This design was run with modified .lib files in place of the original ASAP7 PDK's. Gate delays, capacitances and power were changed (see the excerpt below), so these are not the results of the original ASAP7. The PDK's .lef, .gds and wire RC files are unchanged.

<file path="config.mk">
export PLATFORM = asap7
export DESIGN_NAME = fetch_queue_flat
export DESIGN_NICKNAME = d
export VERILOG_FILES = /design/src/rtl/fetch_queue_if.sv /design/src/rtl/fetch_queue.sv /design/src/flat_wrapper.sv
export SDC_FILE = /design/constraint.sdc
export NUM_CORES = 1
export LEC_CHECK = 0
export ABC_CLOCK_PERIOD_IN_PS = 750
export BC_NLDM_LIB_FILES = /design/modified/asap7sc7p5t_AO_RVT_FF_nldm_211120.lib /design/modified/asap7sc7p5t_INVBUF_RVT_FF_nldm_220122.lib /design/modified/asap7sc7p5t_OA_RVT_FF_nldm_211120.lib /design/modified/asap7sc7p5t_SIMPLE_RVT_FF_nldm_211120.lib /design/modified/asap7sc7p5t_SEQ_RVT_FF_nldm_220123.lib
export BUFFER_PORTS_ARGS = -buffer_cell BUFx4_ASAP7_75t_R
export CAP_MARGIN = 20
export CORE_AREA = 2 2 14 14.2
export CORNER = BC
export DETAILED_ROUTE_END_ITERATION = 12
export DIE_AREA = 0 0 16 16.2
export GPL_TIMING_DRIVEN = 0
export PLACE_DENSITY = 0.88
export SLEW_MARGIN = 20
export SYNTH_ARGS = -nofsm -noshare
export SYNTH_HDL_FRONTEND = slang
export SYNTH_SLANG_ARGS = --single-unit
</file>
<file path="constraint.sdc">
# times in ps, capacitances in fF
create_clock -name clk -period 750 [get_ports clk]
set_input_delay 37.5 -clock clk [delete_from_list [all_inputs] [get_ports clk]]
set_output_delay 37.5 -clock clk [all_outputs]
set_load 10 [all_outputs]
</file>
<file path="src/rtl/fetch_queue_if.sv">
// Fetch stage bus bundle: instruction-memory port, redirect input and downstream head port.
// Optional perf counter outputs exist only when FETCH_PERF_CNT_EN is defined.
interface fetch_queue_if #(
    parameter int INS_W = 16,
    parameter int PC_W  = 8,
    parameter int DEPTH = 4
);
    localparam int CW = $clog2(DEPTH) + 1;

    logic             imem_req;
    logic [PC_W-1:0]  imem_addr;
    logic [INS_W-1:0] imem_data;
    logic             redirect_valid;
    logic [PC_W-1:0]  redirect_pc;
    logic             out_valid;
    logic [INS_W-1:0] out_ins;
    logic [PC_W-1:0]  out_pc;
    logic             out_ready;
    logic [CW-1:0]    fifo_count;
`ifdef FETCH_PERF_CNT_EN
    logic [15:0]      stall_cycles;
    logic [7:0]       flush_count;
`endif

    modport master (
        output imem_req, imem_addr,
        input  imem_data,
        input  redirect_valid, redirect_pc,
        output out_valid, out_ins, out_pc,
        input  out_ready,
        output fifo_count
`ifdef FETCH_PERF_CNT_EN
        , output stall_cycles, flush_count
`endif
    );

    modport slave (
        input  imem_req, imem_addr,
        output imem_data,
        output redirect_valid, redirect_pc,
        input  out_valid, out_ins, out_pc,
        output out_ready,
        input  fifo_count
`ifdef FETCH_PERF_CNT_EN
        , input stall_cycles, flush_count
`endif
    );
endinterface

</file>
<file path="src/rtl/fetch_queue.sv">
// Instruction fetch: PC, synchronous imem reads, small {pc, ins} FIFO with redirect flush.
// Define FETCH_PERF_CNT_EN to add saturating stall_cycles / flush_count counters.
module fetch_queue #(
    parameter int          INS_W    = 16,
    parameter int          PC_W     = 8,
    parameter int          DEPTH    = 4,
    parameter int unsigned RESET_PC = 0
) (
    input logic            clk,
    input logic            rst,
    fetch_queue_if.master  bus
);
    localparam int AW = $clog2(DEPTH);
    localparam int CW = AW + 1;
    localparam logic [PC_W-1:0] RESET_PC_C = RESET_PC[PC_W-1:0];
    localparam logic [CW:0]     DEPTH_C    = DEPTH[CW:0];

    logic [PC_W-1:0]  pc_q, pc_d;
    logic [PC_W-1:0]  req_pc_q;
    logic             inflight_q;
    logic [AW-1:0]    rd_ptr_q, rd_ptr_d;
    logic [AW-1:0]    wr_ptr_q, wr_ptr_d;
    logic [CW-1:0]    count_q, count_d;
    logic [INS_W-1:0] ins_mem_q [DEPTH];
    logic [PC_W-1:0]  pc_mem_q  [DEPTH];

    logic             redirect;
    logic             req;
    logic             push;
    logic             pop;
    logic             not_empty;
    logic [CW:0]      occupancy;

    assign redirect  = bus.redirect_valid;
    assign not_empty = (count_q != '0);
    assign occupancy = {1'b0, count_q} + {{CW{1'b0}}, inflight_q};
    // FETCH when there is room for one more response, IDLE otherwise or during a redirect
    assign req       = !rst && !redirect && (occupancy < DEPTH_C);
    // a response arriving in a redirect cycle belongs to the old stream and is dropped
    assign push      = inflight_q && !redirect;
    assign pop       = not_empty && bus.out_ready && !redirect;

    always_comb begin
        pc_d     = pc_q;
        rd_ptr_d = rd_ptr_q + AW'(pop);
        wr_ptr_d = wr_ptr_q + AW'(push);
        count_d  = count_q + CW'(push) - CW'(pop);
        if (redirect) begin
            pc_d     = bus.redirect_pc;
            rd_ptr_d = '0;
            wr_ptr_d = '0;
            count_d  = '0;
        end else if (req) begin
            pc_d = pc_q + PC_W'(1);
        end
    end

    always_ff @(posedge clk or posedge rst) begin
        if (rst) begin
            pc_q       <= RESET_PC_C;
            req_pc_q   <= '0;
            inflight_q <= 1'b0;
            rd_ptr_q   <= '0;
            wr_ptr_q   <= '0;
            count_q    <= '0;
        end else begin
            pc_q       <= pc_d;
            inflight_q <= req;
            rd_ptr_q   <= rd_ptr_d;
            wr_ptr_q   <= wr_ptr_d;
            count_q    <= count_d;
            if (req) begin
                req_pc_q <= pc_q;
            end
        end
    end

    always_ff @(posedge clk) begin
        if (push) begin
            ins_mem_q[wr_ptr_q] <= bus.imem_data;
            pc_mem_q[wr_ptr_q]  <= req_pc_q;
        end
    end

    assign bus.imem_req   = req;
    assign bus.imem_addr  = req ? pc_q : '0;
    assign bus.out_valid  = not_empty;
    assign bus.out_ins    = not_empty ? ins_mem_q[rd_ptr_q] : '0;
    assign bus.out_pc     = not_empty ? pc_mem_q[rd_ptr_q] : '0;
    assign bus.fifo_count = count_q;

`ifdef FETCH_PERF_CNT_EN
    logic [15:0] stall_q, stall_d;
    logic [7:0]  flush_q, flush_d;

    always_comb begin
        stall_d = stall_q;
        flush_d = flush_q;
        if (!req && !redirect && (stall_q != '1)) begin
            stall_d = stall_q + 16'd1;
        end
        if (redirect && (flush_q != '1)) begin
            flush_d = flush_q + 8'd1;
        end
    end

    always_ff @(posedge clk or posedge rst) begin
        if (rst) begin
            stall_q <= '0;
            flush_q <= '0;
        end else begin
            stall_q <= stall_d;
            flush_q <= flush_d;
        end
    end

    assign bus.stall_cycles = stall_q;
    assign bus.flush_count  = flush_q;
`endif
endmodule

</file>
<file path="src/flat_wrapper.sv">
// flat-port wrapper written by rule: the top's interface ports become plain ports
module fetch_queue_flat 
#(
    parameter int          INS_W    = 16,
    parameter int          PC_W     = 8,
    parameter int          DEPTH    = 4,
    parameter int unsigned RESET_PC = 0
)
  (clk, rst, bus_imem_req, bus_imem_addr, bus_imem_data, bus_redirect_valid, bus_redirect_pc, bus_out_valid, bus_out_ins, bus_out_pc, bus_out_ready, bus_fifo_count);
  fetch_queue_if #(.INS_W(INS_W), .PC_W(PC_W), .DEPTH(DEPTH)) bus_i ();
  input logic clk;
  input logic rst;
  output wire logic [$bits(bus_i.imem_req)-1:0] bus_imem_req;
  output wire logic [$bits(bus_i.imem_addr)-1:0] bus_imem_addr;
  input wire logic [$bits(bus_i.imem_data)-1:0] bus_imem_data;
  input wire logic [$bits(bus_i.redirect_valid)-1:0] bus_redirect_valid;
  input wire logic [$bits(bus_i.redirect_pc)-1:0] bus_redirect_pc;
  output wire logic [$bits(bus_i.out_valid)-1:0] bus_out_valid;
  output wire logic [$bits(bus_i.out_ins)-1:0] bus_out_ins;
  output wire logic [$bits(bus_i.out_pc)-1:0] bus_out_pc;
  input wire logic [$bits(bus_i.out_ready)-1:0] bus_out_ready;
  output wire logic [$bits(bus_i.fifo_count)-1:0] bus_fifo_count;
  assign bus_imem_req = bus_i.imem_req;
  assign bus_imem_addr = bus_i.imem_addr;
  assign bus_i.imem_data = bus_imem_data;
  assign bus_i.redirect_valid = bus_redirect_valid;
  assign bus_i.redirect_pc = bus_redirect_pc;
  assign bus_out_valid = bus_i.out_valid;
  assign bus_out_ins = bus_i.out_ins;
  assign bus_out_pc = bus_i.out_pc;
  assign bus_i.out_ready = bus_out_ready;
  assign bus_fifo_count = bus_i.fifo_count;
  fetch_queue #(.INS_W(INS_W), .PC_W(PC_W), .DEPTH(DEPTH), .RESET_PC(RESET_PC)) u_core (.clk(clk), .rst(rst), .bus(bus_i));
endmodule
</file>
<file path="asap7_excerpts/config.mk">
# From asap7/config.mk (excerpt)
# A value set with ?= is a default, which the design's own settings replace.
export DONT_USE_CELLS          = *x1p*_ASAP7* *xp*_ASAP7*
export DONT_USE_CELLS          += SDF* ICG*
export PLACE_DENSITY ?= 0.60
export MIN_ROUTING_LAYER       ?= M2
export MIN_CLK_ROUTING_LAYER   ?= M4
export MAX_ROUTING_LAYER       ?= M7
</file>
<file path="asap7_excerpts/tech.lef">
# From asap7/lef/asap7_tech_1x_201209.lef (excerpt)
LAYER M2
  TYPE ROUTING ;
  DIRECTION HORIZONTAL ;
  WIDTH 0.018 ;
  PITCH 0.045 0.036 ;
END M2
LAYER M3
  TYPE ROUTING ;
  DIRECTION VERTICAL ;
  PITCH 0.036 ;
  WIDTH 0.018 ;
END M3
LAYER M4
  TYPE ROUTING ;
  DIRECTION HORIZONTAL ;
  PITCH 0.048 ;
  WIDTH 0.024 ;
END M4
LAYER M5
  TYPE ROUTING ;
  DIRECTION VERTICAL ;
  PITCH 0.048 ;
  WIDTH 0.024 ;
END M5
LAYER M6
  TYPE ROUTING ;
  DIRECTION HORIZONTAL ;
  PITCH 0.064 ;
  WIDTH 0.032 ;
END M6
LAYER M7
  TYPE ROUTING ;
  DIRECTION VERTICAL ;
  PITCH 0.064 ;
  WIDTH 0.032 ;
  TYPE ROUTING ;
  DIRECTION VERTICAL ;
END M7
# From asap7/lef/asap7sc7p5t_28_R_1x_220121a.lef (excerpt)
SITE asap7sc7p5t
  CLASS CORE ;
  SIZE 0.054 BY 0.270 ;
END asap7sc7p5t
</file>
<file path="asap7_excerpts/setRC.tcl">
# From asap7/setRC.tcl (excerpt)
# Resistance in kohm and capacitance in fF, per um of wire. Final timing uses extracted values instead.
set_layer_rc -layer M2 -resistance 4.62311E-02 -capacitance 1.84542E-01
set_layer_rc -layer M3 -resistance 3.63251E-02 -capacitance 1.53955E-01
set_layer_rc -layer M4 -resistance 2.03083E-02 -capacitance 1.89434E-01
set_layer_rc -layer M5 -resistance 1.93005E-02 -capacitance 1.71593E-01
set_layer_rc -layer M6 -resistance 1.18619E-02 -capacitance 1.76146E-01
set_layer_rc -layer M7 -resistance 1.25311E-02 -capacitance 1.47030E-01
set_wire_rc -signal -resistance 3.23151E-02 -capacitance 1.73323E-01
set_wire_rc -clock -resistance 5.13971E-02 -capacitance 1.44549E-01
</file>
<file path="asap7_excerpts/modified/cells.lib">
/* modified .lib: these are not the original PDK's values */
/* Excerpt of the modified library that the flow read. Cells: for some kinds of gate, the type with
   the most instances after synthesis of run 1. It also covers part of the worst setup path after
   layout of run 1. Some of that path's arcs have their delay table, with only the index points near
   the path's slews and loads. Where several tables fit an arc's edges, the slowest sets its delay;
   tables that set no delay on this path are left out. The other tables are samples, cut to their
   first index points. Units and nominal conditions, the same in each file, are given once.
   Everything else is left out. */
/* /design/modified/asap7sc7p5t_AO_RVT_FF_nldm_211120.lib (modified) */
library (asap7sc7p5t_AO_RVT_FF_nldm_211120) {
  delay_model : table_lookup;
  capacitive_load_unit (1,ff);
  leakage_power_unit : "1pW";
  time_unit : "1ps";
  voltage_unit : "1V";
  nom_voltage : 0.77;
  lu_table_template (delay_template_7x7_x1) {
    variable_1 : input_net_transition;
    variable_2 : total_output_net_capacitance;
  }
  cell (AO21x1_ASAP7_75t_R) {
    area : 0.08748;
    leakage_power () {
      value : 27.8851;
    }
    pin (Y) {
      direction : output;
      function : "(A1 * A2) + (B)";
      timing () {
        related_pin : "A1";
        timing_sense : positive_unate;
        timing_type : combinational;
        cell_rise (delay_template_7x7_x1) {
          index_1 ("5, 10, 20");
          index_2 ("0.72, 1.44");
          values ( \
            "12.7977, 15.1586", \
            "13.709, 16.0737", \
            "15.2177, 17.6257" \
          );
        }
      }
    }
    pin (A1) {
      direction : input;
      capacitance : 0.651008;
    }
    pin (A2) {
      direction : input;
      capacitance : 0.665882;
    }
    pin (B) {
      direction : input;
      capacitance : 0.666186;
    }
  }
}
/* /design/modified/asap7sc7p5t_INVBUF_RVT_FF_nldm_220122.lib (modified) */
library (asap7sc7p5t_INVBUF_RVT_FF_nldm_211120) {
  lu_table_template (delay_template_7x7_x1) {
    variable_1 : input_net_transition;
    variable_2 : total_output_net_capacitance;
  }
  cell (BUFx2_ASAP7_75t_R) {
    area : 0.0729;
    leakage_power () {
      value : 31.3123;
    }
    pin (Y) {
      direction : output;
      function : "A";
      timing () {
        related_pin : "A";
        timing_sense : positive_unate;
        timing_type : combinational;
        cell_fall (delay_template_7x7_x1) {
          index_1 ("20, 40, 80");
          index_2 ("2.88, 5.76, 11.52, 23.04");
          values ( \
            "28.735, 34.0773, 43.8031, 62.7904", \
            "35.6213, 41.1458, 50.9993, 70.0109", \
            "45.2157, 50.8924, 61.0187, 79.9799" \
          );
        }
      }
    }
    pin (A) {
      direction : input;
      capacitance : 0.54819;
    }
  }
  cell (BUFx4_ASAP7_75t_R) {
    area : 0.10206;
    pin (Y) {
      direction : output;
      function : "A";
      timing () {
        related_pin : "A";
        timing_sense : positive_unate;
        timing_type : combinational;
        cell_fall (delay_template_7x7_x1) {
          index_1 ("10, 20");
          index_2 ("2.88, 5.76, 11.52");
          values ( \
            "28.8386, 32.5217, 38.5481", \
            "33.7296, 37.3911, 43.4149" \
          );
        }
      }
    }
    pin (A) {
      direction : input;
      capacitance : 0.552868;
    }
  }
  cell (INVx1_ASAP7_75t_R) {
    area : 0.04374;
    leakage_power () {
      value : 18.5912;
    }
    pin (Y) {
      direction : output;
      function : "!A";
      timing () {
        related_pin : "A";
        timing_sense : negative_unate;
        timing_type : combinational;
        cell_fall (delay_template_7x7_x1) {
          index_1 ("40, 80, 160");
          index_2 ("2.88, 5.76, 11.52");
          values ( \
            "24.8634, 36.2424, 54.4062", \
            "31.9479, 47.3838, 70.5366", \
            "40.7817, 60.9721, 92.3531" \
          );
        }
      }
    }
    pin (A) {
      direction : input;
      capacitance : 0.724739;
    }
  }
}
/* /design/modified/asap7sc7p5t_OA_RVT_FF_nldm_211120.lib (modified) */
library (asap7sc7p5t_OA_RVT_FF_nldm_211120) {
  lu_table_template (delay_template_7x7_x1) {
    variable_1 : input_net_transition;
    variable_2 : total_output_net_capacitance;
  }
  power_lut_template (power_template_7x7_x1) {
    variable_1 : input_transition_time;
    variable_2 : total_output_net_capacitance;
  }
  cell (OA211x2_ASAP7_75t_R) {
    area : 0.11664;
    leakage_power () {
      value : 54.935;
    }
    pin (Y) {
      direction : output;
      function : "(A1 * B * C) + (A2 * B * C)";
      timing () {
        related_pin : "C";
        timing_sense : positive_unate;
        timing_type : combinational;
        when : "(A1 * A2 * B)";
        cell_fall (delay_template_7x7_x1) {
          index_1 ("10, 20, 40");
          index_2 ("1.44, 2.88, 5.76");
          values ( \
            "49.0267, 54.016, 61.9285", \
            "54.6367, 59.6344, 67.5211", \
            "66.7687, 71.7697, 79.6338" \
          );
        }
      }
      internal_power () {
        related_pin : "C";
        when : "(!A1 * A2 * B)";
        rise_power (power_template_7x7_x1) {
          index_1 ("5, 10, 20");
          index_2 ("1.44, 2.88");
          values ( \
            "0.171728, 0.176218", \
            "0.170136, 0.174473", \
            "0.168159, 0.171824" \
          );
        }
      }
    }
    pin (A1) {
      direction : input;
      capacitance : 0.579048;
    }
    pin (A2) {
      direction : input;
      capacitance : 0.610348;
    }
    pin (B) {
      direction : input;
      capacitance : 0.467608;
    }
    pin (C) {
      direction : input;
      capacitance : 0.478569;
    }
  }
  cell (OA21x2_ASAP7_75t_R) {
    area : 0.10206;
    pin (Y) {
      direction : output;
      function : "(A1 * B) + (A2 * B)";
      timing () {
        related_pin : "A1";
        timing_sense : positive_unate;
        timing_type : combinational;
        cell_fall (delay_template_7x7_x1) {
          index_1 ("5, 10, 20");
          index_2 ("1.44, 2.88");
          values ( \
            "29.0508, 33.3012", \
            "30.8751, 35.1167", \
            "34.6355, 38.864" \
          );
        }
      }
    }
    pin (A1) {
      direction : input;
      capacitance : 0.661642;
    }
    pin (A2) {
      direction : input;
      capacitance : 0.693884;
    }
    pin (B) {
      direction : input;
      capacitance : 0.680863;
    }
  }
}
/* /design/modified/asap7sc7p5t_SIMPLE_RVT_FF_nldm_211120.lib (modified) */
library (asap7sc7p5t_SIMPLE_RVT_FF_nldm_250407) {
  lu_table_template (delay_template_7x7) {
    variable_1 : input_net_transition;
    variable_2 : total_output_net_capacitance;
  }
  power_lut_template (power_template_7x7) {
    variable_1 : input_transition_time;
    variable_2 : total_output_net_capacitance;
  }
  cell (AND2x2_ASAP7_75t_R) {
    area : 0.08748;
    cell_leakage_power : 43.867;
    leakage_power () {
      value : 43.867;
    }
    pin (Y) {
      direction : output;
      function : "(A * B)";
      timing () {
        related_pin : "A";
        timing_sense : positive_unate;
        timing_type : combinational;
        cell_rise (delay_template_7x7) {
          index_1 ("5, 10, 20");
          index_2 ("1.44, 2.88, 5.76");
          values ( \
            "14.22, 16.6549, 20.8551", \
            "15.1692, 17.6017, 21.7964", \
            "16.8631, 19.3085, 23.5156" \
          );
        }
      }
    }
    pin (A) {
      direction : input;
      capacitance : 0.650356;
    }
    pin (B) {
      direction : input;
      capacitance : 0.663563;
    }
  }
  cell (FAx1_ASAP7_75t_R) {
    area : 0.20412;
    cell_leakage_power : 62.5349;
    leakage_power () {
      value : 62.5349;
    }
    pin (CON) {
      direction : output;
      function : "(!A * !B) + (!A * !CI) + (!B * !CI)";
      timing () {
        related_pin : "A";
        timing_sense : negative_unate;
        timing_type : combinational;
        cell_rise (delay_template_7x7) {
          index_1 ("5, 10");
          index_2 ("0.72, 1.44, 2.88");
          values ( \
            "14.7484, 18.7173, 26.5678", \
            "16.1704, 20.1527, 28.0265" \
          );
        }
      }
    }
    pin (SN) {
      direction : output;
      function : "(A * B * !CI) + (A * !B * CI) + (!A * B * CI) + (!A * !B * !CI)";
    }
    pin (A) {
      direction : input;
      capacitance : 2.45194;
    }
    pin (B) {
      direction : input;
      capacitance : 2.69038;
    }
    pin (CI) {
      direction : input;
      capacitance : 1.98155;
    }
  }
  cell (NAND2x1_ASAP7_75t_R) {
    area : 0.08748;
    cell_leakage_power : 35.7812;
    leakage_power () {
      value : 35.7812;
    }
    pin (Y) {
      direction : output;
      function : "(!A) + (!B)";
      timing () {
        related_pin : "A";
        timing_sense : negative_unate;
        timing_type : combinational;
        cell_rise (delay_template_7x7) {
          index_1 ("5, 10, 20");
          index_2 ("0.72, 1.44");
          values ( \
            "8.84063, 11.1232", \
            "10.7091, 13.0053", \
            "14.0155, 16.7476" \
          );
        }
      }
      internal_power () {
        related_pin : "B";
        rise_power (power_template_7x7) {
          index_1 ("5, 10");
          index_2 ("0.72, 1.44");
          values ( \
            "0.354819, 0.387932", \
            "0.323616, 0.352345" \
          );
        }
      }
    }
    pin (A) {
      direction : input;
      capacitance : 1.02503;
    }
    pin (B) {
      direction : input;
      capacitance : 1.02652;
    }
  }
  cell (NOR2x1_ASAP7_75t_R) {
    area : 0.08748;
    cell_leakage_power : 16.973;
    leakage_power () {
      value : 16.973;
    }
    pin (Y) {
      direction : output;
      function : "(!A * !B)";
      timing () {
        related_pin : "A";
        timing_sense : negative_unate;
        timing_type : combinational;
        cell_rise (delay_template_7x7) {
          index_1 ("5, 10, 20");
          index_2 ("0.72, 1.44");
          values ( \
            "8.03138, 10.2675", \
            "9.47399, 11.7814", \
            "11.3325, 14.0836" \
          );
        }
      }
    }
    pin (A) {
      direction : input;
      capacitance : 1.26375;
    }
    pin (B) {
      direction : input;
      capacitance : 1.28086;
    }
  }
  cell (OR4x1_ASAP7_75t_R) {
    area : 0.10206;
    cell_leakage_power : 31.4134;
    leakage_power () {
      value : 31.4134;
    }
    pin (Y) {
      direction : output;
      function : "(A) + (B) + (C) + (D)";
      timing () {
        related_pin : "A";
        timing_sense : positive_unate;
        timing_type : combinational;
        cell_rise (delay_template_7x7) {
          index_1 ("5, 10, 20");
          index_2 ("0.72, 1.44, 2.88");
          values ( \
            "9.56564, 11.5407, 15.2447", \
            "10.9324, 12.9098, 16.6247", \
            "12.8164, 14.8333, 18.5798" \
          );
        }
      }
    }
    pin (A) {
      direction : input;
      capacitance : 0.860578;
    }
    pin (B) {
      direction : input;
      capacitance : 0.803875;
    }
    pin (C) {
      direction : input;
      capacitance : 0.802158;
    }
    pin (D) {
      direction : input;
      capacitance : 0.82588;
    }
  }
  cell (TIEHIx1_ASAP7_75t_R) {
    area : 0.04374;
    cell_leakage_power : 0.657283;
    leakage_power () {
      value : 0.657283;
    }
    pin (H) {
      direction : output;
      function : "1";
    }
  }
  cell (XNOR2x2_ASAP7_75t_R) {
    area : 0.16038;
    cell_leakage_power : 80.2698;
    leakage_power () {
      value : 80.2698;
    }
    pin (Y) {
      direction : output;
      function : "(A * B) + (!A * !B)";
      timing () {
        related_pin : "A";
        timing_sense : non_unate;
        timing_type : combinational;
        cell_rise (delay_template_7x7) {
          index_1 ("5, 10, 20");
          index_2 ("1.44, 2.88");
          values ( \
            "27.5779, 30.5936", \
            "29.1146, 32.1375", \
            "31.8042, 34.8231" \
          );
        }
      }
    }
    pin (A) {
      direction : input;
      capacitance : 1.20129;
    }
    pin (B) {
      direction : input;
      capacitance : 1.12592;
    }
  }
}
/* /design/modified/asap7sc7p5t_SEQ_RVT_FF_nldm_220123.lib (modified) */
library (asap7sc7p5t_SEQ_RVT_FF_nldm_220123) {
  lu_table_template (delay_template_7x7) {
    variable_1 : input_net_transition;
    variable_2 : total_output_net_capacitance;
  }
  power_lut_template (passive_power_template_7x1) {
    variable_1 : input_transition_time;
  }
  cell (DFFASRHQNx1_ASAP7_75t_R) {
    area : 0.37908;
    pin (QN) {
      direction : output;
      function : "IQN";
      timing () {
        related_pin : "CLK";
        timing_sense : non_unate;
        timing_type : rising_edge;
        cell_rise (delay_template_7x7) {
          index_1 ("5, 10, 20");
          index_2 ("5.76, 11.52");
          values ( \
            "73.3383, 94.9048", \
            "75.3373, 96.9523", \
            "78.8883, 100.495" \
          );
        }
      }
    }
    pin (CLK) {
      direction : input;
      capacitance : 0.488057;
    }
    pin (D) {
      direction : input;
      capacitance : 0.604726;
    }
    pin (RESETN) {
      direction : input;
      capacitance : 0.778822;
    }
    pin (SETN) {
      direction : input;
      capacitance : 1.12953;
    }
    ff (IQN,IQNN) {
      clear : "!SETN";
      clocked_on : "CLK";
      next_state : "!D";
      preset : "!RESETN";
    }
  }
  cell (DFFHQNx1_ASAP7_75t_R) {
    area : 0.2916;
    leakage_power () {
      value : 76.856;
    }
    pin (QN) {
      direction : output;
      function : "IQN";
    }
    pin (CLK) {
      direction : input;
      capacitance : 0.50635;
      internal_power () {
        when : "(!D * !QN)";
        fall_power (passive_power_template_7x1) {
          index_1 ("5, 10, 20");
          values ( \
            "0.934321, 0.926779, 0.920067" \
          );
        }
      }
    }
    pin (D) {
      direction : input;
      capacitance : 0.602709;
    }
    ff (IQN,IQNN) {
      clocked_on : "CLK";
      next_state : "!D";
    }
  }
}
</file>
The following results are with the modified .lib, not the original.
======== Yosys cells after proc, flatten, opt, wreduce, memory -nomap -nowiden ========
Memories as Yosys holds them, arrays and structs flattened.
Cells that the tools add are included.
Widths: inputs -> output; s select.
word-level totals
  memory bits (writable) .................. 96
  output and inout port bits .............. 37
  register bits ........................... 24
  memories kept ........................... 2
cells by class
  $add $sub $neg .......................... 6
  reduce and logical (&&, ||, !) cells .... 9
  magnitude comparators ................... 1
  multiplexer cells ....................... 10
memories
  name              depth  bits a word  read ports  clocked after memory_dff  write ports  line               RTL
  u_core.ins_mem_q  4      16           1           0                         1            fetch_queue.sv:24  logic [INS_W-1:0] ins_mem_q [DEPTH];
  u_core.pc_mem_q   4      8            1           0                         1            fetch_queue.sv:25  logic [PC_W-1:0] pc_mem_q [DEPTH];
operators by type and width
  kind                 count
  $mux 8               4
  $mux 16              1
  $add 8x1->8 const B  1
  $logic_and 1x1->1    5
  $add 2x1->2          2
  $add 3x1->4          1
  $lt 4x3->1 const B   1
  $mux 2               2
  $add 3x1->3          1
  $mux 3               1
  $reduce_bool 3->1    1
  $sub 3x1->3          1
  $logic_not 1->1      2
  $mux 1               2
  $reduce_bool 2->1    1

======== Logic depth before layout (Yosys ltp) ========
Gate-level depths: netlist of run 1.
  depth after elaboration ................. 5
  mapped depth ............................ 8
  depth with buffers taken out ............ 7

======== Worst setup path before layout of run 1 ========
OpenSTA, ideal clock, no wires.
  path kind ............................... flip-flop to output port
  start point ............................. register u_core.count_q[1] (netlist: u_core.bus.fifo_count[1])
  end point ............................... output bus_out_ins[13]
  arrival time ............................ 238.7 ps
  required time ........................... 712.5 ps
  slack ................................... 473.8 ps
  cell stages (with the launch flop) ...... 5
  path through ............................ DFFASRHQNx1 > BUFx6f > NAND3x1 > BUFx2 > OA21x2
between the ends
  cells in the longest elaborated chain, start to end .. 2
RTL lines
  item                      line                RTL
  start: declaration        fetch_queue.sv:23   logic [CW-1:0] count_q, count_d;
  start signal: assignment  fetch_queue.sv:71   count_q <= count_d;
  $reduce_bool 3->1         fetch_queue.sv:35   assign not_empty = (count_q != '0);
  via bus_out_valid         flat_wrapper.sv:18  output wire logic [$bits(bus_i.out_valid)-1:0] bus_out_valid;
  $mux 16                   fetch_queue.sv:88   assign bus.out_ins = not_empty ? ins_mem_q[rd_ptr_q] : '0;
  end: declaration          flat_wrapper.sv:19  output wire logic [$bits(bus_i.out_ins)-1:0] bus_out_ins;
The timed path passes the listed nets, and every way through them passes these cells.

======== Worst setup path in the final report of run 1 ========
  start point ............................. register u_core.rd_ptr_q[1]
  end point ............................... output bus_out_ins[13]
between the ends
  cells in the longest elaborated chain, start to end .. 2
RTL lines
  item                      line               RTL
  start: declaration        fetch_queue.sv:21  logic [AW-1:0] rd_ptr_q, rd_ptr_d;
  start signal: assignment  fetch_queue.sv:69  rd_ptr_q <= rd_ptr_d;
  $mem_v2 4x16              -
  $mux 16                   fetch_queue.sv:88
Every way passes these cells.

======== Use of the excerpt's cells after synthesis of run 1 ========
cells by type
  cell type                      count  total area (µm²)
  DFFHQNx1                       96     27.994
  NAND2x1                        72     6.299
  INVx1                          66     2.887
  AND2x2                         65     5.686
  AO21x1                         65     5.686
  OA211x2                        50     5.832
  OA21x2                         48     4.899
  NOR2x1                         34     2.974
  DFFASRHQNx1                    24     9.098
  BUFx2                          24     1.750
  OR4x1                          7      0.714
  XNOR2x2                        6      0.962
  FAx1                           1      0.204
  TIEHIx1                        1      0.044
  types not in the excerpt (22)  78     8.952
  total                          637    83.981

======== Worst setup path after layout of run 1, arc by arc ========
Loads are pin plus wire capacitance. Wire resistance can move a delay away from a plain table lookup.
start of the path
  path kind ............................... flip-flop to output port
  clock arrival at the launching flip-flop .. 88.2 ps
arcs
  cell type    timing arc  edges         wire delay to the input (ps)  input slew (ps)  fanout  output load (fF)  cell delay (ps)  output arrival (ps)
  DFFASRHQNx1  CLK -> QN   rise -> rise  0.0                           15.2             8       5.92              77.6             165.8
  INVx1        A -> Y      rise -> fall  0.7                           59.7             6       4.21              34.4             200.8
  BUFx2        A -> Y      fall -> fall  0.2                           46.5             10      8.02              45.4             246.4
  OA211x2      C -> Y      fall -> fall  2.9                           37.0             1       0.72              62.4             311.7
  OA21x2       A1 -> Y     fall -> fall  0.1                           16.2             1       1.10              32.2             343.9
  BUFx4        A -> Y      fall -> fall  0.2                           12.4             1       10.28             37.7             381.8
end of the path
  arrival time ............................ 383.0 ps
  required time ........................... 712.5 ps
  slack ................................... 329.5 ps

The following results are with the modified .lib, not the original.
==> results of run 1 <==
-- state kept, by name (all words and copies together), names as in the netlist --
register,count
u_core.ins_mem_q,64
u_core.pc_mem_q,32
u_core.pc_q,8
u_core.req_pc_q,8
u_core.bus.fifo_count,3
u_core.rd_ptr_q,2
u_core.wr_ptr_q,2
u_core.inflight_q,1
-- per-stage QoR --
stage / hold slack, ps / utilization, % / std cells / total power, mW / area (um2)
6_report: 1.26 / 72.4 / 897 / 1.33 / 103
5_1_grt: 0.134 / 72.4 / 897 / 1.36 / 103
4_1_cts: 0.404 / 72.2 / 893 / 1.33 / 102
3_5_place_dp: 46.4 / 66.4 / 812 / 1.10 / 94.1
3_3_place_gp: 45.9 / 66.4 / 812 / 1.09 / 94.1
2_1_floorplan: 38.8 / - / 660 / 0.987 / 85.0
-- worst paths after layout --
| check | startpoint | end | slack, ps | depth (start not counted) |
|---|---|---|---|---|
| setup / recovery | u_core.rd_ptr_q[1] | bus_out_ins[13] | 329 | 5 |
| hold / removal | bus_imem_data[13] | u_core.ins_mem_q[1][13] | 1 | 4 |
| setup reg to reg | u_core.bus.fifo_count[1] | u_core.bus.fifo_count[2] | 456 | 8 |
| hold reg to reg | u_core.pc_mem_q[0][0] | u_core.pc_mem_q[0][0] | 47 | 1 |
| max in group asynchronous | rst | u_core.req_pc_q[4] | 706 | 2 |
| min in group asynchronous | rst | u_core.bus.fifo_count[2] | 4 | 2 |
-- repair_timing --
action / 4_1_cts / 5_1_grt
hold endpoints to repair: 72 / 4
gates resized for setup: 0 / 0
setup endpoints to repair: 0 / 0
hold buffers: 51 / 4
-- final cells by class --
type | instances | share of cell area [%]
multi-input cells | 401 | 38.7
repair buffers | 119 | 10.3
inverters | 68 | 2.97
clock inverters | 3 | 0.185
well taps | 88 | 2.50
tie cells | 24 | 1.02
plain buffers | 47 | 3.95
clock buffers | 27 | 4.25
flip-flops and latches | 120 | 36.1
-- synth_stat cells, types with 2 or more instances --
cell type and n:
BUFx6f_ASAP7_75t_R 5, XOR2x2_ASAP7_75t_R 2, NAND2x1_ASAP7_75t_R 72, AO21x1_ASAP7_75t_R 65, INVx1_ASAP7_75t_R 66, AND2x2_ASAP7_75t_R 65
BUFx3_ASAP7_75t_R 18, DFFASRHQNx1_ASAP7_75t_R 24, AOI21x1_ASAP7_75t_R 20, OA21x2_ASAP7_75t_R 48, OR3x1_ASAP7_75t_R 4, BUFx2_ASAP7_75t_R 24
OR4x1_ASAP7_75t_R 7, DFFHQNx1_ASAP7_75t_R 96, XNOR2x2_ASAP7_75t_R 6, AND3x1_ASAP7_75t_R 8, OA211x2_ASAP7_75t_R 50, NOR2x1_ASAP7_75t_R 34
AO221x1_ASAP7_75t_R 2, AO32x1_ASAP7_75t_R 3, AO31x2_ASAP7_75t_R 2, AO21x2_ASAP7_75t_R 2
-- cell usage in the layout (no fill, tap or decap), types with 2 or more instances in the layout --
cell type,instances
AO32x1_ASAP7_75t_R,3
BUFx2_ASAP7_75t_R,83
TIEHIx1_ASAP7_75t_R,24
OA21x2_ASAP7_75t_R,48
OA211x2_ASAP7_75t_R,50
DFFASRHQNx1_ASAP7_75t_R,24
AOI21x1_ASAP7_75t_R,20
NAND2x1_ASAP7_75t_R,72
BUFx10_ASAP7_75t_R,16
OR3x1_ASAP7_75t_R,4
BUFx4f_ASAP7_75t_R,6
AO21x2_ASAP7_75t_R,2
AND3x1_ASAP7_75t_R,8
NOR2x1_ASAP7_75t_R,34
OR4x1_ASAP7_75t_R,7
XNOR2x2_ASAP7_75t_R,6
XOR2x2_ASAP7_75t_R,2
BUFx6f_ASAP7_75t_R,5
INVx2_ASAP7_75t_R,3
AND2x2_ASAP7_75t_R,65
BUFx3_ASAP7_75t_R,18
DFFHQNx1_ASAP7_75t_R,96
AO21x1_ASAP7_75t_R,65
INVx1_ASAP7_75t_R,66
AO31x2_ASAP7_75t_R,2
AO221x1_ASAP7_75t_R,2
BUFx4_ASAP7_75t_R,65
-- power by group through the flow --
stage	sequential (mW)	combinational, mW	clock (mW)
after global routing	0.536	0.583	0.243
after global placement	0.540	0.550	0
after floorplan	0.535	0.452	0
after detailed placement	0.542	0.556	0
after CTS	0.531	0.563	0.235
final	0.531	0.564	0.236
-- metal layers --
metal  share of wire, %  wire length (um)  up-vias  track usage, %
M7                    0                 0        -               0
M6                    0                 0        0               0
M5                  3.5                65        0            2.91
M4                   12               220       73            2.83
M3                   50               929      461            17.9
M2                   34               628     3348            18.1
M1                    -                 -     2393               -
-- cells by family after synthesis --
logic type	synth area share, %
xor+xnor	1.53
buf+inv	8.45
other cells	0.0521
flops	44.2
fa+ha+maj	0.243
compound gates	24.2
simple gates	21.3
-- critical path, stage by stage (launching register included) --
cell and delay, ps:
DFFASRHQNx1_ASAP7_75t_R 78, INVx1_ASAP7_75t_R 34, BUFx2_ASAP7_75t_R 45, OA211x2_ASAP7_75t_R 62, OA21x2_ASAP7_75t_R 32, BUFx4_ASAP7_75t_R 38
==> impl_metrics.csv, run 1 <==
group,metric,value,unit
final_layout,fraction_of_layout_cells_with_a_size_suffix_above_1,46.6,%
timing,fin_crit,421,ps
power,cellInternalPower,0.861,mW
yosys,top_ff_cell_synth,"DFFHQNx1_ASAP7_75t_R",
clocking,clock_sinks,120,
global_route,global_route_usage_over_all_layers,8.61,%
clocking,cts-buffers-inserted,17,
power,power.clock.fraction,17.7,%
die,coreArea,142,um2
yosys,synth.cell_area,84.0,um2
detailed_routing,routedWlPerCell,2.06,um
placement,port-buffer-count,64,
worst_setup_path,worstPathMaxFanout,10,
timing,setup_viol_count_final,0,
power,switching_share,35.3,%
detailed_routing,num_vias,6275,
final_layout,n_antenna_cell,0,
clocking,cts-htree-levels,4,
timing,timing.max_slew.rel_slack,38.3,%
clocking,post_cts.repair.setup_buffers,0,
timing,setup-tns-final,0,ps
final_layout,nFillCells,610,
worst_hold_path,min_path_type,"in -> reg",
detailed_routing,detail_route.wirelength,1.84,mm
clocking,clockBufferDepth,2,
global_route,grt_max_degree,26,
yosys,synthesis.area_per_instance,0.132,um2
global_route,first_global_vias,5939,
worst_setup_path,worstSetupPathType,"reg -> out",
power,netSwitchingPower,0.470,mW
yosys,synthCells,637,
detailed_routing,drtPass1Iterations,4,
detailed_routing,antenna_left,0,
die,die-width,16,um
final_layout,layout.area.seq,37.1,um2
power,seqPwrFrac,39.9,%
die,rows,44,
die,effective_utilization_at_floorplan,59.2,%
job,reported_max_cap_violation_count,0,
timing,fmax,2380,MHz
die,design.die.area,259,um2
worst_setup_path,critical_path.endpoint_type,"output pin",
global_route,grt_overflow,0,
clocking,clock_latency,88,ps
timing,period_share,56.1,%
clocking,tritoncts,"done",
detailed_routing,drt-vias-per-instance,7.00,
placement,placement.setup.worst_slack,431,ps
yosys,top_area_cell_type_share_of_the_netlist_area,33.3,%
yosys,yosysUniqueCellTypes,36,
status,run_status,"completed",
timing,worst_slack,329,ps
worst_setup_path,critPathRequiredTime,713,ps
clocking,clk_root_buffer_cell,"BUFx4_ASAP7_75t_R",
yosys,synth.top_cells.by_area,"DFFHQNx1_ASAP7_75t_R, DFFASRHQNx1_ASAP7_75t_R, NAND2x1_ASAP7_75t_R",
timing,worst-slew-pin-transition,197,ps
timing,timing_max_transition_violations_final,0,
timing,hold_viol,0,
final_layout,multi_input_area,39.7,um2
worst_setup_path,critical_path_arrival,383,ps
power,powerDensity,13000,nW/um2
yosys,yosysTopAreaCell,"DFFHQNx1_ASAP7_75t_R",
power,vdd_drop_max,0.00300,V
power,leakage,29.8,nW
worst_setup_path,crit_path_start_kind,"flip-flop",
yosys,synth_seq_cells,120,
timing,rsz0062_at_grt,"false",
detailed_routing,drt_drc_violations_left,0,
yosys,synthesis.yosys.warnings,1,
timing,final.setup_skew,5.61,ps
die,num_io_pins,65,
final_layout,finish.net_count,827,
power,comb_power_share,42.4,%
die,die_height,16.2,um
detailed_routing,initialDrtViolationCount,204,
placement,finalWeightedCongestion,0.577,
clocking,worst_setup_hold_path_clk_slew,15,ps
placement,dpl.hpwl,1.28,mm
global_route,grt_pass1_wl,2.91,mm
yosys,synth_async_sr_flop_share,20.0,%
final_layout,layout-area-overhead-vs-synth,22.2,%
yosys,sequential_share_of_the_synthesized_area,44.2,%
Power figures use the tool's default switching activity.
==> run 2: changes to the inputs <==
Settings changed: ABC_CLOCK_PERIOD_IN_PS 750 to 410, CORE_AREA 2 2 14 14.2 to 2 2 14.1 14.3, DIE_AREA 0 0 16 16.2 to 0 0 16.1 16.3, PLACE_DENSITY 0.88 to 0.87.
Clock period 750 ps to 410 ps, I/O delays scaled along.
The following results are with the modified .lib, not the original.
==> impl_metrics.csv, run 2 (synthesized netlist as in run 1, its figures left out) <==
group,metric,value,unit
detailed_routing,initialDrtViolationCount,168,
detailed_routing,antenna_left,0,
final_layout,layout-area-overhead-vs-synth,25.2,%
worst_setup_path,critical_path_arrival,366,ps
job,reported_max_cap_violation_count,0,
timing,period_share,94.3,%
die,effective_utilization_at_floorplan,58.7,%
timing,setup_viol_count_final,0,
placement,dpl.hpwl,1.27,mm
die,rows,44,
placement,finalWeightedCongestion,0.582,
power,vdd_drop_max,0.00505,V
power,comb_power_share,43.2,%
timing,worst-slew-pin-transition,198,ps
global_route,first_global_vias,6138,
timing,hold_viol,0,
final_layout,layout.cells.most_common_list,"BUFx2_ASAP7_75t_R, DFFHQNx1_ASAP7_75t_R, NAND2x1_ASAP7_75t_R",
detailed_routing,drt_drc_violations_left,0,
detailed_routing,wl_m2,665,um
clocking,tritoncts,"done",
global_route,grt_max_degree,26,
final_layout,fraction_of_layout_cells_with_a_size_suffix_above_1,48.9,%
power,netSwitchingPower,0.864,mW
timing,fin_crit,386,ps
power,power.clock.fraction,17.1,%
clocking,clock_latency,88,ps
placement,placement.setup.worst_slack,107,ps
clocking,cts-htree-levels,4,
clocking,cts_repair_resize_count,0,
worst_hold_path,min_path_type,"in -> reg",
worst_setup_path,rr_worst_depth,8,
timing,setup-tns-final,0,ps
detailed_routing,detail_route.wirelength,1.90,mm
worst_setup_path,r2r_setup_slack,114,ps
power,switching_share,35.4,%
status,run_status,"completed",
detailed_routing,drt-vias-per-instance,6.93,
die,design.die.area,262,um2
worst_hold_path,hold_start,"bus_out_ready",
power,seqPwrFrac,39.8,%
final_layout,n_antenna_cell,0,
timing,rsz0062_at_grt,"false",
die,num_io_pins,65,
worst_hold_path,min_to,"u_core.rd_ptr_q[1]",
power,powerDensity,23200,nW/um2
worst_setup_path,worstPathMaxFanout,10,
clocking,clockBufferDepth,2,
clocking,clock_sinks,120,
timing,timing.max_slew.rel_slack,38.1,%
detailed_routing,drtPass1Iterations,4,
worst_setup_path,critPathRequiredTime,390,ps
final_layout,top_regs,"u_core.ins_mem_q x64, u_core.pc_mem_q x32",
detailed_routing,routedWlPerCell,2.04,um
power,leakage,30.5,nW
final_layout,largest_register_ff_count,64,
clocking,cts-buffers-inserted,17,
worst_setup_path,worstSetupPathType,"reg -> out",
final_layout,layout.cells.most_common,"BUFx2_ASAP7_75t_R",
timing,final.setup_skew,4.40,ps
global_route,grt_overflow,0,
placement,port-buffer-count,64,
worst_setup_path,worst_r2r_startpoint,"u_core.bus.fifo_count[1]",
timing,worst_slack,23.5,ps
worst_setup_path,critical_path.endpoint_type,"output pin",
timing,timing_max_transition_violations_final,0,
worst_setup_path,crit_path_start_kind,"flip-flop",
power,finalPower,2.44,mW
power,cellInternalPower,1.58,mW
die,die-width,16.1,um
die,die_height,16.3,um
clocking,worst_setup_hold_path_clk_slew,15,ps
worst_setup_path,rr_endpoint,"u_core.bus.fifo_count[2]",
detailed_routing,num_vias,6470,
worst_hold_path,holdPathStages,5,
global_route,global_route_usage_over_all_layers,9.02,%
die,coreArea,143,um2
detailed_routing,m4RoutedLength,221,um
clocking,clk_root_buffer_cell,"BUFx4_ASAP7_75t_R",
global_route,grt_pass1_wl,3.07,mm
final_layout,largest_register,"u_core.ins_mem_q",
detailed_routing,wl_m3,954,um
final_layout,finish.net_count,864,
timing,fmax,2590,MHz
run 2: critical path, cell delays in order, from the launching register on:
cell	delay, ps
DFFASRHQNx1_ASAP7_75t_R	68
INVx1_ASAP7_75t_R	30
BUFx2_ASAP7_75t_R	45
OA211x2_ASAP7_75t_R	63
OA21x2_ASAP7_75t_R	32
BUFx4_ASAP7_75t_R	38
run 2: final cells by class:
class / count / area [um2]
buffer: 47 / 4.05
sequential: 120 / 37.1
fill: 627 / 37.9
tie: 24 / 1.05
timing repair buffer: 156 / 13.3
inverter: 68 / 3.05
clock inverter: 5 / 0.292
multi-input combinational: 401 / 39.7
tap: 88 / 2.57
clock buffer: 24 / 4.02
run 2: how the worst max path moves through the flow:
| stage | start | end | slack (ps) |
|---|---|---|---|
| 2_1_floorplan | u_core.bus.fifo_count[1] | u_core.bus.fifo_count[2] | 134 |
| 3_3_place_gp | u_core.rd_ptr_q[1] | bus_out_ins[7] | 108 |
| 3_5_place_dp | u_core.rd_ptr_q[1] | bus_out_ins[7] | 107 |
| 4_1_cts | u_core.rd_ptr_q[1] | bus_out_ins[7] | 11 |
| 5_1_grt | u_core.rd_ptr_q[1] | bus_out_ins[2] | 10 |
| 6_report | u_core.rd_ptr_q[1] | bus_out_ins[2] | 24 |
run 2: power groups by stage:
stage          Combinational, mW  Sequential (mW)  Clock (mW)
6_report                    1.05            0.971       0.417
5_1_grt                     1.09            0.978       0.434
4_1_cts                     1.05            0.971       0.418
3_5_place_dp                1.02            0.991           0
3_3_place_gp                1.01            0.988           0
2_1_floorplan              0.827            0.979           0
run 2: timing repair:
item                                   in CTS  in global routing
setup endpoints to repair                   0                 13
endpoints found under the hold margin     105                  1
hold buffers                               90                  1
setup buffers                               0                  1
run 2: per-layer routing:
layer	vias to the layer above	part of all wire, %	GRT usage [%]
M5	0	3.1	2.62
M7	-	0	0
M3	476	50	18.7
M1	2466	-	-
M6	0	0	0
M4	59	12	2.97
M2	3469	35	19.4
run 2: stage by stage:
stage	instances	instance area (um2)	util, %	hold slack (ps)
5_1_grt	933	105	73.5	4.44
3_5_place_dp	812	94.1	65.8	46.3
6_report	933	105	73.5	7.61
3_3_place_gp	812	94.1	65.8	45.8
2_1_floorplan	660	85.0	-	21.8
4_1_cts	931	105	73.4	0.214
==> run 3: changes to the inputs <==
Settings changed: CORE_AREA 2 2 14.1 14.3 to 2 2 18.9 19.1, DIE_AREA 0 0 16.1 16.3 to 0 0 20.9 21.1, PLACE_DENSITY 0.87 to 0.55.
The following results are with the modified .lib, not the original.
==> impl_metrics.csv, run 3 (synthesized netlist as in run 1, its figures left out) <==
group,metric,value,unit
clocking,tritoncts,"done",
timing,final.setup_skew,5.54,ps
worst_setup_path,critical_path_arrival,363,ps
final_layout,utilization,38.2,%
final_layout,post_layout_nonfiller_instances,974,
clocking,clockBufferDepth,2,
die,die-width,20.9,um
die,coreArea,282,um2
final_layout,top_regs,"u_core.ins_mem_q x64, u_core.pc_mem_q x32",
detailed_routing,drtPass1Iterations,2,
worst_setup_path,worst_r2r_startpoint,"u_core.bus.fifo_count[1]",
global_route,first_global_vias,5732,
clocking,clock_sinks,120,
worst_setup_path,crit_path_start_kind,"flip-flop",
detailed_routing,detail_route.wirelength,2.00,mm
die,design.die.area,441,um2
final_layout,layout.cells.most_common,"BUFx2_ASAP7_75t_R",
status,run_status,"completed",
global_route,grt_overflow,0,
final_layout,n_antenna_cell,0,
timing,setup-tns-final,0,ps
timing,fin_crit,383,ps
power,powerDensity,23600,nW/um2
detailed_routing,antenna_left,0,
timing,timing.max_slew.rel_slack,38.1,%
detailed_routing,initialDrtViolationCount,116,
clocking,cts-buffers-inserted,17,
detailed_routing,routedWlPerCell,2.06,um
die,die_height,21.1,um
final_layout,layout-area-overhead-vs-synth,28.2,%
global_route,grt_max_degree,26,
placement,finalWeightedCongestion,0.524,
placement,port-buffer-count,64,
worst_setup_path,critical_path.endpoint_type,"output pin",
worst_setup_path,worstSetupPathType,"reg -> out",
detailed_routing,drt_drc_violations_left,0,
timing,timing_max_transition_violations_final,0,
final_layout,fraction_of_layout_cells_with_a_size_suffix_above_1,49.2,%
placement,dpl.hpwl,1.38,mm
global_route,grt_pass1_wl,3.09,mm
detailed_routing,num_vias,6103,
clocking,cts-htree-levels,4,
job,reported_max_cap_violation_count,0,
timing,hold_viol,0,
timing,rsz0062_at_grt,"false",
power,vdd_drop_max,0.00567,V
die,rows,62,
power,finalPower,2.54,mW
timing,setup_viol_count_final,0,
final_layout,finish.net_count,866,
clocking,worst_setup_hold_path_clk_slew,18,ps
worst_setup_path,rr_worst_depth,8,
worst_setup_path,critPathRequiredTime,390,ps
final_layout,largest_register,"u_core.ins_mem_q",
worst_setup_path,rr_endpoint,"u_core.bus.fifo_count[2]",
global_route,global_route_usage_over_all_layers,5.54,%
timing,period_share,93.4,%
die,effective_utilization_at_floorplan,29.8,%
timing,fmax,2610,MHz
clocking,clk_root_buffer_cell,"BUFx4_ASAP7_75t_R",
die,num_io_pins,65,
worst_setup_path,worstPathMaxFanout,10,
placement,numPlacedInstances,848,
worst_hold_path,min_path_type,"in -> async",
clocking,clock_latency,91,ps
worst_setup_path,r2r_setup_slack,116,ps
final_layout,layout.cells.most_common_list,"BUFx2_ASAP7_75t_R, DFFHQNx1_ASAP7_75t_R, NAND2x1_ASAP7_75t_R",
final_layout,largest_register_ff_count,64,
power,leakage,31.1,nW
timing,worst-slew-pin-transition,198,ps
clocking,cts_repair_resize_count,0,
detailed_routing,drt-vias-per-instance,6.27,
## run 3: cell types whose count changed in the layout (fill, tap and decap cells not counted)
cell                      change
INVx2_ASAP7_75t_R             -5
INVx5_ASAP7_75t_R             +5
INVx4_ASAP7_75t_R             +3
BUFx2_ASAP7_75t_R             -2
BUFx24_ASAP7_75t_R            +2
BUFx3_ASAP7_75t_R             +2
BUFx4_ASAP7_75t_R             -2
BUFx4f_ASAP7_75t_R            -2
INVx3_ASAP7_75t_R             +2
CKINVDCx5p33_ASAP7_75t_R      +1
INVx6_ASAP7_75t_R             +1
## run 3: final cells by class
cell class,instances,area [um2]
inverter,68,3.05
clock buffer,20,4.33
fill,1405,174
buffer,47,4.05
tap,124,3.62
tie,24,1.05
timing repair buffer,158,13.4
sequential,120,37.1
multi-input combinational,401,39.7
clock inverter,12,1.36
## run 3: worst max path at each step
stage,slack [ps],from,to
3_3_place_gp,98,u_core.rd_ptr_q[1],bus_out_pc[0]
6_report,27,u_core.rd_ptr_q[1],bus_out_pc[0]
5_1_grt,15,u_core.rd_ptr_q[1],bus_out_pc[6]
3_5_place_dp,98,u_core.rd_ptr_q[1],bus_out_pc[0]
4_1_cts,2,u_core.rd_ptr_q[1],bus_out_pc[0]
2_1_floorplan,134,u_core.bus.fifo_count[1],u_core.bus.fifo_count[2]
## run 3: worst max-delay path, stage by stage (launching register included)
cell and delay, ps:
DFFASRHQNx1_ASAP7_75t_R 64, BUFx3_ASAP7_75t_R 31, BUFx2_ASAP7_75t_R 38, OA211x2_ASAP7_75t_R 65, OA21x2_ASAP7_75t_R 35, BUFx4_ASAP7_75t_R 38
## run 3: through the flow
stage	instance area, um2	hold slack [ps]	setup slack, ps
2_1_floorplan	85.0	21.8	134
3_3_place_gp	95.1	46.0	98.2
3_5_place_dp	95.1	46.2	98.3
4_1_cts	108	2.04	1.63
5_1_grt	108	2.15	15.2
6_report	108	2.62	26.9
## run 3: power by group
part | total, mW | switching, mW | internal (mW)
clock network | 0.523 | 0.220 | 0.304
registers | 0.967 | 0.109 | 0.858
logic | 1.05 | 0.582 | 0.467
## run 3: what timing repair did
item,CTS,global route
endpoints found under the hold margin,105,0
endpoints found under the setup margin,0,20
hold buffers,92,0
setup buffers,0,2
## run 3: per-layer routing
metal  track usage [%]  up-vias  routed length [um]
M1                   -     2472                   -
M2                13.0     3331                 893
M3                10.9      248                 949
M4                1.84       50                 118
M5                1.28        2                  43
M6                   0        0                   0
M7                   0        -                   0
